`config.mk`:
```
export PLATFORM = ihp-sg13g2
export DESIGN_NAME = quad_encoder_speed_flat
export DESIGN_NICKNAME = d
export VERILOG_FILES = /design/src/rtl/quad_enc_pkg.sv /design/src/rtl/quad_encoder_speed_if.sv /design/src/rtl/quad_decoder_ch.sv /design/src/rtl/quad_encoder_speed.sv /design/src/flat_wrapper.sv
export SDC_FILE = /design/constraint.sdc
export NUM_CORES = 1
export LEC_CHECK = 0
export BUFFER_PORTS_ARGS = -buffer_cell sg13g2_buf_2
export CORE_MARGIN = 24
export CORE_UTILIZATION = 30
export CTS_BUF_LIST = sg13g2_buf_16
export CTS_CLUSTER_DIAMETER = 80
export CTS_CLUSTER_SIZE = 4
export DETAILED_ROUTE_END_ITERATION = 16
export SETUP_SLACK_MARGIN = 0.1
export SLEW_MARGIN = 20
export SYNTH_ARGS = -nofsm -noshare
export SYNTH_HDL_FRONTEND = slang
export SYNTH_SLANG_ARGS = --single-unit
export TNS_END_PERCENT = 30
```
`constraint.sdc`:
```
create_clock -name clk -period 1.9 [get_ports clk]
set_input_delay 0.57 -clock clk [delete_from_list [all_inputs] [get_ports clk]]
set_output_delay 0.57 -clock clk [all_outputs]
set_load 0.01 [all_outputs]
```
`src/rtl/quad_enc_pkg.sv`:
```
// Shared decode codes and saturating-add helper for the quadrature speed meter.
package quad_enc_pkg;

  localparam logic [1:0] QE_NONE = 2'd0;
  localparam logic [1:0] QE_FWD  = 2'd1;
  localparam logic [1:0] QE_REV  = 2'd2;
  localparam logic [1:0] QE_ILL  = 2'd3;

  // Adds d to acc, clamped to the signed range of a w-bit word.
  function automatic int sat_add(input int acc, input int d, input int w,
                                 output logic clamped);
    int sum;
    int hi;
    int lo;
    sum     = acc + d;
    hi      = (1 << (w - 1)) - 1;
    lo      = -(1 << (w - 1));
    clamped = 1'b0;
    if (sum > hi) begin
      sum     = hi;
      clamped = 1'b1;
    end else if (sum < lo) begin
      sum     = lo;
      clamped = 1'b1;
    end
    return sum;
  endfunction

endpackage

```
`src/rtl/quad_encoder_speed_if.sv`:
```
// Encoder pins in, latched per-window counts and strobe out.
interface quad_encoder_speed_if #(
  parameter int N_CH  = 4,
  parameter int CNT_W = 8
);
  logic                    enable;
  logic [N_CH-1:0]         enc_a;
  logic [N_CH-1:0]         enc_b;
  logic [N_CH*CNT_W-1:0]   speed;
  logic                    sample_valid;
  logic [N_CH-1:0]         sat;
  logic [N_CH-1:0]         err;

  modport master (output enable, enc_a, enc_b, input speed, sample_valid, sat, err);
  modport slave  (input enable, enc_a, enc_b, output speed, sample_valid, sat, err);
endinterface

```
`src/rtl/quad_decoder_ch.sv`:
```
// One encoder channel: synchronizer, A/B decode, saturating window accumulator.
module quad_decoder_ch
  import quad_enc_pkg::*;
#(
  parameter int CNT_W     = 8,
  parameter int DECODE_X4 = 1
) (
  input  logic                    clk,
  input  logic                    reset,
  input  logic                    enable,
  input  logic                    dec_en,
  input  logic                    tc,
  input  logic                    enc_a,
  input  logic                    enc_b,
  output logic signed [CNT_W-1:0] cnt,
  output logic                    sat,
  output logic                    err
);
  logic [1:0]              sync_a, sync_b;
  logic [1:0]              prev, cur;
  logic [1:0]              code;
  logic signed [CNT_W-1:0] acc;
  logic                    sat_q, err_q;
  logic                    clamp;
  int                      delta;
  int                      sum;

  assign cur = {sync_a[1], sync_b[1]};

  always_ff @(posedge clk) begin
    if (reset) begin
      sync_a <= '0;
      sync_b <= '0;
      prev   <= '0;
    end else begin
      sync_a <= {sync_a[0], enc_a};
      sync_b <= {sync_b[0], enc_b};
      prev   <= cur;
    end
  end

  always_comb begin
    code = QE_NONE;
    if (dec_en && prev != cur) begin
      if (prev[1] != cur[1] && prev[0] != cur[0]) begin
        code = QE_ILL;
      end else if (DECODE_X4 != 0) begin
        case ({prev, cur})
          4'b00_10, 4'b10_11, 4'b11_01, 4'b01_00: code = QE_FWD;
          default:                                code = QE_REV;
        endcase
      end else if (!prev[1] && cur[1]) begin
        code = cur[0] ? QE_REV : QE_FWD;
      end
    end
  end

  // cnt/sat/err include this cycle's event so the TC cycle closes the window.
  always_comb begin
    clamp = 1'b0;
    delta = (code == QE_FWD) ? 1 : (code == QE_REV) ? -1 : 0;
    sum   = sat_add(int'(acc), delta, CNT_W, clamp);
    cnt   = CNT_W'(sum);
    sat   = sat_q | clamp;
    err   = err_q | (code == QE_ILL);
  end

  always_ff @(posedge clk) begin
    if (reset || !enable || tc) begin
      acc   <= '0;
      sat_q <= 1'b0;
      err_q <= 1'b0;
    end else begin
      acc   <= cnt;
      sat_q <= sat;
      err_q <= err;
    end
  end

endmodule

```
`src/rtl/quad_encoder_speed.sv`:
```
// Multi-channel quadrature speed meter: shared sample window, latched counts, valid strobe.
module quad_encoder_speed
  import quad_enc_pkg::*;
#(
  parameter int N_CH       = 4,
  parameter int CNT_W      = 8,
  parameter int WINDOW_CYC = 50000,
  parameter int DECODE_X4  = 1
) (
  input logic                 clk,
  input logic                 reset,
  quad_encoder_speed_if.slave bus
);
  localparam int WIN_W = $clog2(WINDOW_CYC);

  logic [WIN_W-1:0]             win_cnt;
  logic [1:0]                   supp_cnt;
  logic                         tc, dec_en;
  logic [N_CH-1:0][CNT_W-1:0]   cnt;
  logic [N_CH-1:0]              ch_sat, ch_err;

  assign tc     = bus.enable && (win_cnt == WIN_W'(WINDOW_CYC - 1));
  // Sync regs preload from 0 after reset; hold decode off until prev/cur agree.
  assign dec_en = (supp_cnt == 2'd3);

  always_ff @(posedge clk) begin
    if (reset) begin
      win_cnt  <= '0;
      supp_cnt <= '0;
    end else begin
      if (!dec_en) supp_cnt <= supp_cnt + 2'd1;
      if (!bus.enable || tc) win_cnt <= '0;
      else                   win_cnt <= win_cnt + WIN_W'(1);
    end
  end

  for (genvar g = 0; g < N_CH; g++) begin : g_ch
    quad_decoder_ch #(.CNT_W(CNT_W), .DECODE_X4(DECODE_X4)) u_ch (
      .clk    (clk),
      .reset  (reset),
      .enable (bus.enable),
      .dec_en (dec_en),
      .tc     (tc),
      .enc_a  (bus.enc_a[g]),
      .enc_b  (bus.enc_b[g]),
      .cnt    (cnt[g]),
      .sat    (ch_sat[g]),
      .err    (ch_err[g])
    );
  end

  always_ff @(posedge clk) begin
    if (reset) begin
      bus.speed        <= '0;
      bus.sat          <= '0;
      bus.err          <= '0;
      bus.sample_valid <= 1'b0;
    end else begin
      bus.sample_valid <= tc;
      if (tc) begin
        bus.speed <= cnt;
        bus.sat   <= ch_sat;
        bus.err   <= ch_err;
      end
    end
  end

endmodule
```
`src/flat_wrapper.sv`:
```
// flat-port wrapper written by rule: the top's interface ports become plain ports
module quad_encoder_speed_flat import quad_enc_pkg::*;
#(
  parameter int N_CH       = 4,
  parameter int CNT_W      = 8,
  parameter int WINDOW_CYC = 50000,
  parameter int DECODE_X4  = 1
)
  (clk, reset, bus_enable, bus_enc_a, bus_enc_b, bus_speed, bus_sample_valid, bus_sat, bus_err);
  quad_encoder_speed_if #(.N_CH(N_CH), .CNT_W(CNT_W)) bus_i ();
  input logic clk;
  input logic reset;
  input wire logic [$bits(bus_i.enable)-1:0] bus_enable;
  input wire logic [$bits(bus_i.enc_a)-1:0] bus_enc_a;
  input wire logic [$bits(bus_i.enc_b)-1:0] bus_enc_b;
  output wire logic [$bits(bus_i.speed)-1:0] bus_speed;
  output wire logic [$bits(bus_i.sample_valid)-1:0] bus_sample_valid;
  output wire logic [$bits(bus_i.sat)-1:0] bus_sat;
  output wire logic [$bits(bus_i.err)-1:0] bus_err;
  assign bus_i.enable = bus_enable;
  assign bus_i.enc_a = bus_enc_a;
  assign bus_i.enc_b = bus_enc_b;
  assign bus_speed = bus_i.speed;
  assign bus_sample_valid = bus_i.sample_valid;
  assign bus_sat = bus_i.sat;
  assign bus_err = bus_i.err;
  quad_encoder_speed #(.N_CH(N_CH), .CNT_W(CNT_W), .WINDOW_CYC(WINDOW_CYC), .DECODE_X4(DECODE_X4)) u_core (.clk(clk), .reset(reset), .bus(bus_i));
endmodule
```
==> metrics, run 1 <==
die area 0.0606 mm2; measured slew at the worst slew-check pin 0.370 ns; total number of vias 5210; Clk Latency, worst-skew pair 0.29 ns; clk slew on worst S/H paths 0.02 ns; slew margin rel. 85.2%; initial antenna violation count 0; Core Area 0.0381 mm2; Switching Fraction 15.5%; TNS Setup 0 ns; largest net degree at the start of global routing 17; Worst Setup Start Kind flip-flop; Final min period 1.62 ns; Setup WS post-layout 0.284 ns; final net count 933; FP Rows 51; Yosys reg bits 123; hpwl dp 16600 um; mux cell area share after synthesis 0.462%; cts bufs inserted 49; TritonCTS Sinks 123; port buffer count 51; Fmax 619 MHz; vias in the first global route 5377; outcome finished with violations; final setup vio count 0; instance area at placement 0.0131 mm2; CP Max Fanout 8; CP Class flip-flop to flip-flop; cell area after synthesis 0.0118 mm2; failing checks max-fanout violations; Seq/Total Area, Yosys 51.2%; fin crit share 85.1%; Psw 1.35 mW; Pwr Density 567 mW/mm2; Critical-path top delay cell nor4_2; unrepaired setup endpoints after global routing no; Starting Density 30.9%; number of max-cap violations 0; main flop type after synthesis dfrbpq_1; via density per instance 5.63; Horiz. Die Dim 246 um; drt wl/cell 24.1 um; ant diodes 0; Peak supply drop 32.1 mV; clock buffer depth 3; Int Pwr 7.34 mW; CTS tree done; Critical Path End Type flip-flop; overall routing resource usage 4.99%; Worst EP arrival 1.76 ns; CP Cell Sequence nor2_1 -> nand3_1 -> nor4_2 -> and2_2 -> buf_2 -> buf_8 -> nor2_1 -> nor3_1; Avg Cell Area, Syn 16.9 um2; Setup Fix Bufs, Post-CTS 0; DRC viols 0; io pins 52; Fillers 2336; most used cell, CP nor2_1; worst min-delay path category flip-flop to flip-flop; Crit path largest cell delay 0.28 ns; GR Overflow Total 0; area leader, netlist dfrbpq_1; Synth Warn # 1; count leader, synth dfrbpq_1; n_taps 0; Worst Hold Margin 0.254 ns; Design Area, Final 0.0153 mm2; detailed router's first-iteration violation count 298; height of the chip 246 um; Final GP Congestion 0.482; Final Hold Fails 0; Clock Power Share 56.9%; xor and xnor area share after synthesis 6.41%; pre-CTS worst setup slack 0.189 ns; clock root cell buf_16; area grow syn2layout 30.0%; Max H-tree Level 5; WL final 22300 um; Simple-Gate Fraction of Synth Area 26.5%; # hold bufs at CTS 0; fin. max-slew vios 0; antenna viol nets, final 0; combinational cell fraction of total power 2.0%; Synth top cells by count dfrbpq_1 (123), nor2_1 (81), o21ai_1 (45), a21oi_1 (38), nand2_1 (37); max-fanout violation count 1; Synth area leaders dfrbpq_1 (51%), nor2_1 (5.0%), xnor2_1 (3.9%), o21ai_1 (3.5%), a21oi_1 (2.9%); WP data required 2.05 ns; Netlist cell types 37; leakage 1530 nW; compound-gate portion of the synthesized area 10.4%; share of the synthesized area in the top cell type 51.2%; clk_skew 0.00734 ns; largest family of logic cells by synthesized area simple AND/OR/NAND/NOR gates; first-pass GRT wire length 35300 um; Seq pwr share 41.0%; share of cells above drive strength 1 15.0%; DRT Pass-1 Iters 4; Gate Count Post-Synth 698
==> final cells by class <==
type                            instances  area (um2)  share of cell area [%]
Timing Repair Buffer                  106         904                    5.90
Multi-Input combinational cell        503        5160                    33.7
Inverter                               16        87.1                   0.569
Sequential cell                       123        6030                    39.3
Clock buffer                           49        2220                    14.5
Tie cell                              123         893                    5.83
Clock inverter                          5        27.2                   0.178
==> kinds of logic after synthesis <==
group	count (synthesis)
AND/OR/NAND/NOR	330
flip-flops	123
AO/OA/AOI/OAI	118
buffers and inverters	71
XOR/XNOR	52
multiplexers	3
other	1
==> worst max-delay path, delay by kind of cell (launching register included) <==
kind,cells,cell delay (ns)
buf+inv,2,0.29
simple gates,6,0.96
flops,1,0.23
==> metal layers <==
layer	GRT usage, %	part of all wire (%)	vias up	routed length, um
Metal1	-	-	2849	-
Metal2	12.4	55	2280	12200
Metal3	7.94	44	79	9690
Metal4	0.0354	1.7	2	382
Metal5	0	0.018	-	4
==> state kept, by name (all words and copies together), names as in the netlist <==
name,cells
u_core.g_ch.u_ch.prev,8
u_core.bus.speed,32
u_core.bus.sample_valid,1
u_core.bus.sat,4
u_core.g_ch.u_ch.sat_q,4
u_core.g_ch.u_ch.sync_b,8
u_core.supp_cnt,2
u_core.g_ch.u_ch.acc,32
u_core.bus.err,4
u_core.g_ch.u_ch.err_q,4
u_core.g_ch.u_ch.sync_a,8
u_core.win_cnt,16
==> repair_timing <==
item                                   CTS  global route
gates resized for setup                  0             1
endpoints found under the hold margin    0             0
setup endpoints to repair                0             6
==> path summary, 6_finish.rpt <==
path | startpoint | endpoint | slack, ns | depth (start not counted)
worst max-delay path | u_core.win_cnt[4] | u_core.bus.err[0] | 0.28 | 8
worst min-delay path | u_core.g_ch[3].u_ch.sync_b[0] | u_core.g_ch[3].u_ch.sync_b[1] | 0.25 | 1
worst max register to register | u_core.win_cnt[4] | u_core.bus.err[0] | 0.28 | 8
worst min register to register | u_core.g_ch[3].u_ch.sync_b[0] | u_core.g_ch[3].u_ch.sync_b[1] | 0.25 | 1
==> power groups by stage <==
stage / Clock, mW / Sequential (mW) / Combinational [mW]
3_5_place_dp: 0 / 3.59 / 0.173
4_1_cts: 5.00 / 3.56 / 0.174
3_3_place_gp: 0 / 3.59 / 0.170
2_1_floorplan: 0 / 3.58 / 0.136
6_report: 4.95 / 3.56 / 0.177
5_1_grt: 5.14 / 3.57 / 0.201
==> metrics by stage <==
stage	power (mW)	utilization, %	cells
finish	8.69	40.2	925
detailed placement	3.76	34.3	871
floorplan	3.72	-	820
CTS	8.73	40.2	925
global placement	3.76	34.3	871
global route	8.91	40.2	925
==> cells in the final DEF (no fill, tap or decap), types with 12 or more instances in the layout <==
cell        n
o21ai_1    45
a21oi_2    12
buf_2      57
buf_1      46
and2_1     23
nand4_1    22
nand3_1    34
xnor2_1    32
nor2_1     81
nor3_1     32
buf_16     49
nand2_1    37
dfrbpq_1  123
a21oi_1    38
nor2b_1    29
xor2_1     20
tiehi     123
inv_1      21
(Power assumes the default switching activity.)
==> inputs of run 2 (changes only) <==
--- a/config.mk
+++ b/config.mk
@@ -5,6 +5,7 @@
 export SDC_FILE = /design/constraint.sdc
 export NUM_CORES = 1
 export LEC_CHECK = 0
+export ABC_AREA = 1
 export BUFFER_PORTS_ARGS = -buffer_cell sg13g2_buf_2
 export CORE_MARGIN = 24
 export CORE_UTILIZATION = 30
==> metrics, run 2 <==
commonest non-fill, non-tap cells in the layout tiehi (123), dfrbpq_1 (112), nor2_1 (74), buf_1 (66), buf_2 (65) (was dfrbpq_1 (123), tiehi (123), nor2_1 (81), buf_2 (57), buf_16 (49)); max-fanout violation count 1 (unchanged); leakage 1410 nW (was 1530 nW); Pwr Total 8.67 mW (was 8.69 mW); CTS tree done (unchanged); max layer used Metal4 (was Metal5); Clk Latency, worst-skew pair 0.28 ns (was 0.29 ns); die area 0.0578 mm2 (was 0.0606 mm2); worst hold start u_core.g_ch[0].u_ch.sync_b[0] (was u_core.g_ch[3].u_ch.sync_b[0]); WL final 20100 um (was 22300 um); # hold bufs at CTS 0 (unchanged); main flop type after synthesis dfrbpq_1 (unchanged); Synth area leaders dfrbpq_1 (54%), nor2_1 (5.9%), a21oi_1 (5.1%), nand2_1 (4.8%), xnor2_1 (4.2%) (was dfrbpq_1 (51%), nor2_1 (5.0%), xnor2_1 (3.9%), o21ai_1 (3.5%), a21oi_1 (2.9%)); io pins 52 (unchanged); count leader, synth dfrbpq_1 (unchanged); Yosys reg bits 123 (unchanged); CP Class flip-flop to flip-flop (unchanged); share of cells above drive strength 1 25.8% (was 15.0%); Peak supply drop 11.2 mV (was 32.1 mV); height of the chip 240 um (was 246 um); cts bufs inserted 49 (unchanged); Final min period 1.85 ns (was 1.62 ns); Worst EP arrival 2.01 ns (was 1.76 ns); clk_skew 0.00326 ns (was 0.00734 ns); DRC viols 0 (unchanged); clk slew on worst S/H paths 0.02 ns (about the same); Design Area, Final 0.0155 mm2 (was 0.0153 mm2); reg2reg end u_core.bus.speed[12] (was u_core.bus.err[0]); port buffer count 51 (unchanged); clock root cell buf_16 (unchanged); Seq/Total Area, Yosys 54.3% (was 51.2%); Final GP Congestion 0.493 (was 0.482); number of max-cap violations 0 (unchanged); overall routing resource usage 4.57% (was 4.99%); CP Max Fanout 7 (was 8); area grow syn2layout 39.7% (was 30.0%); Max H-tree Level 5 (unchanged); Reg2Reg Depth 17 (was 8); unrepaired setup endpoints after global routing yes (was no); detailed router's first-iteration violation count 141 (was 298); Starting Density 30.6% (was 30.9%); drt wl/cell 20.6 um (was 24.1 um); fin crit share 97.5% (was 85.1%); hpwl dp 14700 um (was 16600 um); final setup vio count 0 (unchanged); measured slew at the worst slew-check pin 0.392 ns (was 0.370 ns); WP data required 2.06 ns (was 2.05 ns); Critical Path End Type flip-flop (unchanged); r2r setup slk 0.05 ns (was 0.28 ns); Horiz. Die Dim 240 um (was 246 um); end of the critical path u_core.bus.speed[12] (was u_core.bus.err[0]); Worst Setup Start Kind flip-flop (unchanged); cell area after synthesis 0.0111 mm2 (was 0.0118 mm2); TNS Setup 0 ns (unchanged); final net count 986 (was 933); Metal4 Wirelength 314 um (was 382 um); largest net degree at the start of global routing 17 (unchanged); Gate Count Post-Synth 689 (was 698); worst min-delay path category flip-flop to flip-flop (unchanged); area leader, netlist dfrbpq_1 (unchanged); Final Hold Fails 0 (unchanged); most common cell after layout, fill and taps aside tiehi; DRT Pass-1 Iters 4 (unchanged); fin. max-slew vios 0 (unchanged); failing checks max-fanout violations (unchanged); worst setup path startpoint u_core.g_ch[1].u_ch.sync_b[1] (was u_core.win_cnt[4]); via density per instance 4.98 (was 5.63); antenna viol nets, final 0 (unchanged); TritonCTS Sinks 123 (unchanged); Pwr Density 559 mW/mm2 (was 567 mW/mm2); total number of vias 4875 (was 5210); Synth top cells by count dfrbpq_1 (123), nor2_1 (90), nand2_1 (74), a21oi_1 (63), o21ai_1 (48) (was dfrbpq_1 (123), nor2_1 (81), o21ai_1 (45), a21oi_1 (38), nand2_1 (37)); instance area at placement 0.0126 mm2 (was 0.0131 mm2); Core Area 0.0363 mm2 (was 0.0381 mm2); initial antenna violation count 0 (unchanged); Synth Warn # 1 (unchanged); Metal2 wire length 11400 um (was 12200 um); Fmax 540 MHz (was 619 MHz); biggest regs u_core.bus.speed x32, u_core.g_ch.u_ch.acc x32, u_core.win_cnt x16 (unchanged); slew margin rel. 84.3% (was 85.2%); WL Metal3 8400 um (was 9690 um); first-pass GRT wire length 30900 um (was 35300 um); Avg Cell Area, Syn 16.1 um2 (was 16.9 um2); Netlist cell types 28 (was 37); FP Rows 50 (was 51); GR Overflow Total 0 (unchanged); Fillers 2198 (was 2336); outcome finished with violations (unchanged); share of the synthesized area in the top cell type 54.3% (was 51.2%); R2R Path Start u_core.g_ch[1].u_ch.sync_b[1] (was u_core.win_cnt[4]); n_taps 0 (unchanged); vias in the first global route 4914 (was 5377); clock buffer depth 3 (unchanged); ant diodes 0 (unchanged)
run 2: through the flow:
step / util, % / worst slack, ns / hold slack [ns] / std cells
global route: 42.7 / -0.127 / 0.266 / 978
finish: 42.7 / 0.0469 / 0.254 / 978
global placement: 34.8 / -0.0164 / 0.248 / 883
floorplan: - / 0.313 / 0.246 / 811
detailed placement: 34.8 / -0.0461 / 0.250 / 883
CTS: 41.2 / 0.0828 / 0.255 / 942
run 2: cells by family (layout without fill, tap and decap cells):
kind of cell    Yosys count  in the layout  synth area share (%)
xor+xnor                 47             47                  6.15
compound gates          122            122                  10.5
simple gates            308            308                  23.4
other cells               1            123                0.0654
flops                   123            123                  54.3
buf+inv                  88            255                  5.62
run 2: repair_timing:
action | 4_1_cts | 5_1_grt
pin swaps | 2 | 43
endpoints found under the setup margin | 25 | 71
resized for setup | 2 | 83
setup buffers | 5 | 36
run 2: worst min-delay path by stage:
stage | end | slack (ns) | cells after the start
after floorplan | u_core.win_cnt[0] | 0.25 | 1
after global placement | u_core.g_ch[2].u_ch.sync_b[1] | 0.25 | 1
after detailed placement | u_core.g_ch[2].u_ch.sync_b[1] | 0.25 | 1
after CTS | u_core.g_ch[2].u_ch.sync_b[1] | 0.25 | 1
after global routing | u_core.g_ch[0].u_ch.sync_a[1] | 0.27 | 1
final | u_core.g_ch[0].u_ch.sync_b[1] | 0.25 | 1
run 2: area by class of cell:
cell class	instances	area (um2)	area share (%)
Clock buffer	49	2220	14.3
Clock inverter	5	27.2	0.176
Inverter	58	347	2.24
Multi-Input combinational cell	477	4680	30.2
Sequential cell	123	6050	39.0
Tie cell	123	893	5.76
Timing Repair Buffer	143	1290	8.31
run 2: power breakdown:
part / total, mW / internal [mW] / switching (mW)
sequential: 3.57 / 3.55 / 0.0118
combinational: 0.182 / 0.0655 / 0.116
clock: 4.93 / 3.73 / 1.19
run 2: worst max-delay path, cell delays in order (launching register included):
cell and delay, ns:
dfrbpq_2 0.18, xnor2_1 0.19, nor2_2 0.10, nor2_2 0.07, nand2_2 0.12, nand2_2 0.07, a21oi_2 0.08, nand2_2 0.05
nand3_1 0.12, nand2_2 0.08, nand2_2 0.06, nand2_2 0.04, nand3_1 0.09, buf_2 0.11, nor2_2 0.15, buf_1 0.12
a21oi_2 0.04, a21oi_1 0.06
run 2: layer usage:
layer,global-route usage [%],vias up
Metal4,0,0
Metal5,0,-
Metal3,7.38,39
Metal2,11.3,2068
Metal1,-,2768
==> inputs of run 3 (changes only) <==
--- a/config.mk
+++ b/config.mk
@@ -13,6 +13,7 @@
 export CTS_CLUSTER_DIAMETER = 80
 export CTS_CLUSTER_SIZE = 4
 export DETAILED_ROUTE_END_ITERATION = 16
+export REMOVE_ABC_BUFFERS = 1
 export SETUP_SLACK_MARGIN = 0.1
 export SLEW_MARGIN = 20
 export SYNTH_ARGS = -nofsm -noshare
==> metrics, run 3 (synthesis gave the netlist of run 2 again) <==
# hold bufs at CTS 0 (unchanged); DRT Pass-1 Iters 4 (unchanged); GR peak layer Metal2 (unchanged); final cell count without fillers 1004 (was 978); FP Rows 50 (unchanged); unrepaired setup endpoints after global routing yes (unchanged); failing checks max-fanout violations (unchanged); fin. max-slew vios 0 (unchanged); slew margin rel. 90.5% (was 84.3%); Critical Path End Type flip-flop (unchanged); pre-CTS worst setup slack -0.0423 ns (was -0.0461 ns); Final min period 1.86 ns (was 1.85 ns); measured slew at the worst slew-check pin 0.238 ns (was 0.392 ns); biggest regs u_core.bus.speed x32, u_core.g_ch.u_ch.acc x32, u_core.win_cnt x16 (unchanged); Fmax 538 MHz (was 540 MHz); Horiz. Die Dim 240 um (unchanged); Setup WS post-layout 0.0403 ns (was 0.0469 ns); grt Metal3 use 7.25% (was 7.38%); Peak supply drop 5.51 mV (was 11.2 mV); n_taps 0 (unchanged); final setup vio count 0 (unchanged); Max H-tree Level 5 (unchanged); max-fanout violation count 1 (unchanged); TNS Setup 0 ns (unchanged); via density per instance 5.06 (was 4.98); WL final 20700 um (was 20100 um); Metal2 wire length 11900 um (was 11400 um); drt wl/cell 20.6 um (about the same); Metal2 Use GR 11.4% (was 11.3%); fin crit share 97.9% (was 97.5%); clock root cell buf_16 (unchanged); first-pass GRT wire length 30800 um (was 30900 um); DRC viols 0 (unchanged); CP Class flip-flop to flip-flop (unchanged); Clk Latency, worst-skew pair 0.29 ns (was 0.28 ns); clk_skew 0.0139 ns (was 0.00326 ns); largest net degree at the start of global routing 17 (unchanged); Final Hold Fails 0 (unchanged); TritonCTS Sinks 123 (unchanged); vias in the first global route 4968 (was 4914); clock buffer depth 3 (unchanged); commonest non-fill, non-tap cells in the layout tiehi (123), dfrbpq_1 (112), buf_1 (91), nor2_1 (69), buf_2 (66) (was tiehi (123), dfrbpq_1 (112), nor2_1 (74), buf_1 (66), buf_2 (65)); cts bufs inserted 49 (unchanged); die area 0.0578 mm2 (unchanged); antenna viol nets, final 0 (unchanged); area grow syn2layout 42.4% (was 39.7%); final net count 1012 (was 986); most common cell after layout, fill and taps aside tiehi (unchanged); Core Area 0.0363 mm2 (unchanged); number of max-cap violations 0 (unchanged); overall routing resource usage 4.55% (was 4.57%); Worst Setup Start Kind flip-flop (unchanged); WP data required 2.06 ns (about the same); Starting Density 30.6% (unchanged); Metal4 Wirelength 379 um (was 314 um); WL Metal3 8420 um (was 8400 um); total number of vias 5079 (was 4875); initial antenna violation count 0 (unchanged); share of cells above drive strength 1 26.5% (was 25.8%); hpwl dp 14300 um (was 14700 um); Pwr Density 549 mW/mm2 (was 559 mW/mm2); ant diodes 0 (unchanged); clk slew on worst S/H paths 0.02 ns (about the same); leakage 1400 nW (was 1410 nW); io pins 52 (unchanged); Metal4 usage 0% (unchanged); outcome finished with violations (unchanged); GR Overflow Total 0 (unchanged); CTS tree done (unchanged); height of the chip 240 um (unchanged); worst min-delay path category flip-flop to flip-flop (unchanged); placed insts 884 (was 883); final core utilization 43.6% (was 42.7%); Worst EP arrival 2.02 ns (was 2.01 ns); port buffer count 51 (unchanged); CP Max Fanout 8 (was 7); Final GP Congestion 0.485 (was 0.493); detailed router's first-iteration violation count 252 (was 141)
## run 3: cell count changes in the layout (fill, tap and decap cells not counted), moves of 5 or more
cell     change
nor2_2       +5
buf_4        -5
nor2_1       -5
buf_1       +25
buf_8        +5
a21oi_1     -11
a21oi_2     +11
## run 3: critical path, stage by stage, from the launching register on
cell,delay (ns)
dfrbpq_2,0.19
xnor2_1,0.15
nor2_2,0.08
nor2_2,0.07
nand2_2,0.13
nor2_2,0.10
a21oi_2,0.05
nand2_2,0.04
nand3_1,0.12
nand3_1,0.09
nand4_1,0.14
buf_2,0.12
nor2_2,0.16
buf_1,0.13
a21oi_2,0.05
a21oi_1,0.07
## run 3: repair_timing
item / CTS / global route
resized for setup: 6 / 97
setup buffers: 12 / 54
cloned: 0 / 0
endpoints found under the setup margin: 43 / 73
pin swaps: 5 / 36
## run 3: where the power goes
group	switching [mW]	internal, mW
combinational	0.121	0.0697
sequential	0.0123	3.55
clock	1.19	3.73
total	1.33	7.36
## run 3: cell type report
class,instances,area [um2]
fillers,2142,20500
flip-flops and latches,123,6050
multi-input cells,477,4740
clock buffers,49,2220
repair buffers,169,1520
tie cells,123,893
inverters,58,359
clock inverters,5,27.2
## run 3: routing by layer
metal,share of wire [%],vias to the layer above
Metal3,41,81
Metal5,0,-
Metal2,57,2183
Metal4,1.8,0
Metal1,-,2815
## run 3: path summary, 6_finish.rpt
check | slack [ns] | cells after the start | from | to
worst min-delay path | 0.25 | 1 | u_core.g_ch[2].u_ch.sync_b[0] | u_core.g_ch[2].u_ch.sync_b[1]
worst max-delay path | 0.04 | 15 | u_core.g_ch[3].u_ch.sync_b[1] | u_core.bus.speed[29]
worst max register to register | 0.04 | 15 | u_core.g_ch[3].u_ch.sync_b[1] | u_core.bus.speed[29]
worst min register to register | 0.25 | 1 | u_core.g_ch[2].u_ch.sync_b[0] | u_core.g_ch[2].u_ch.sync_b[1]
## run 3: metrics by stage
step | hold WS (ns) | instance area (um2) | power (mW)
after CTS | 0.256 | 15000 | 8.71
after floorplan | 0.243 | 11700 | 3.69
final | 0.254 | 15800 | 8.68
after global placement | 0.251 | 12600 | 3.74
after detailed placement | 0.250 | 12600 | 3.75
after global routing | 0.266 | 15800 | 8.91
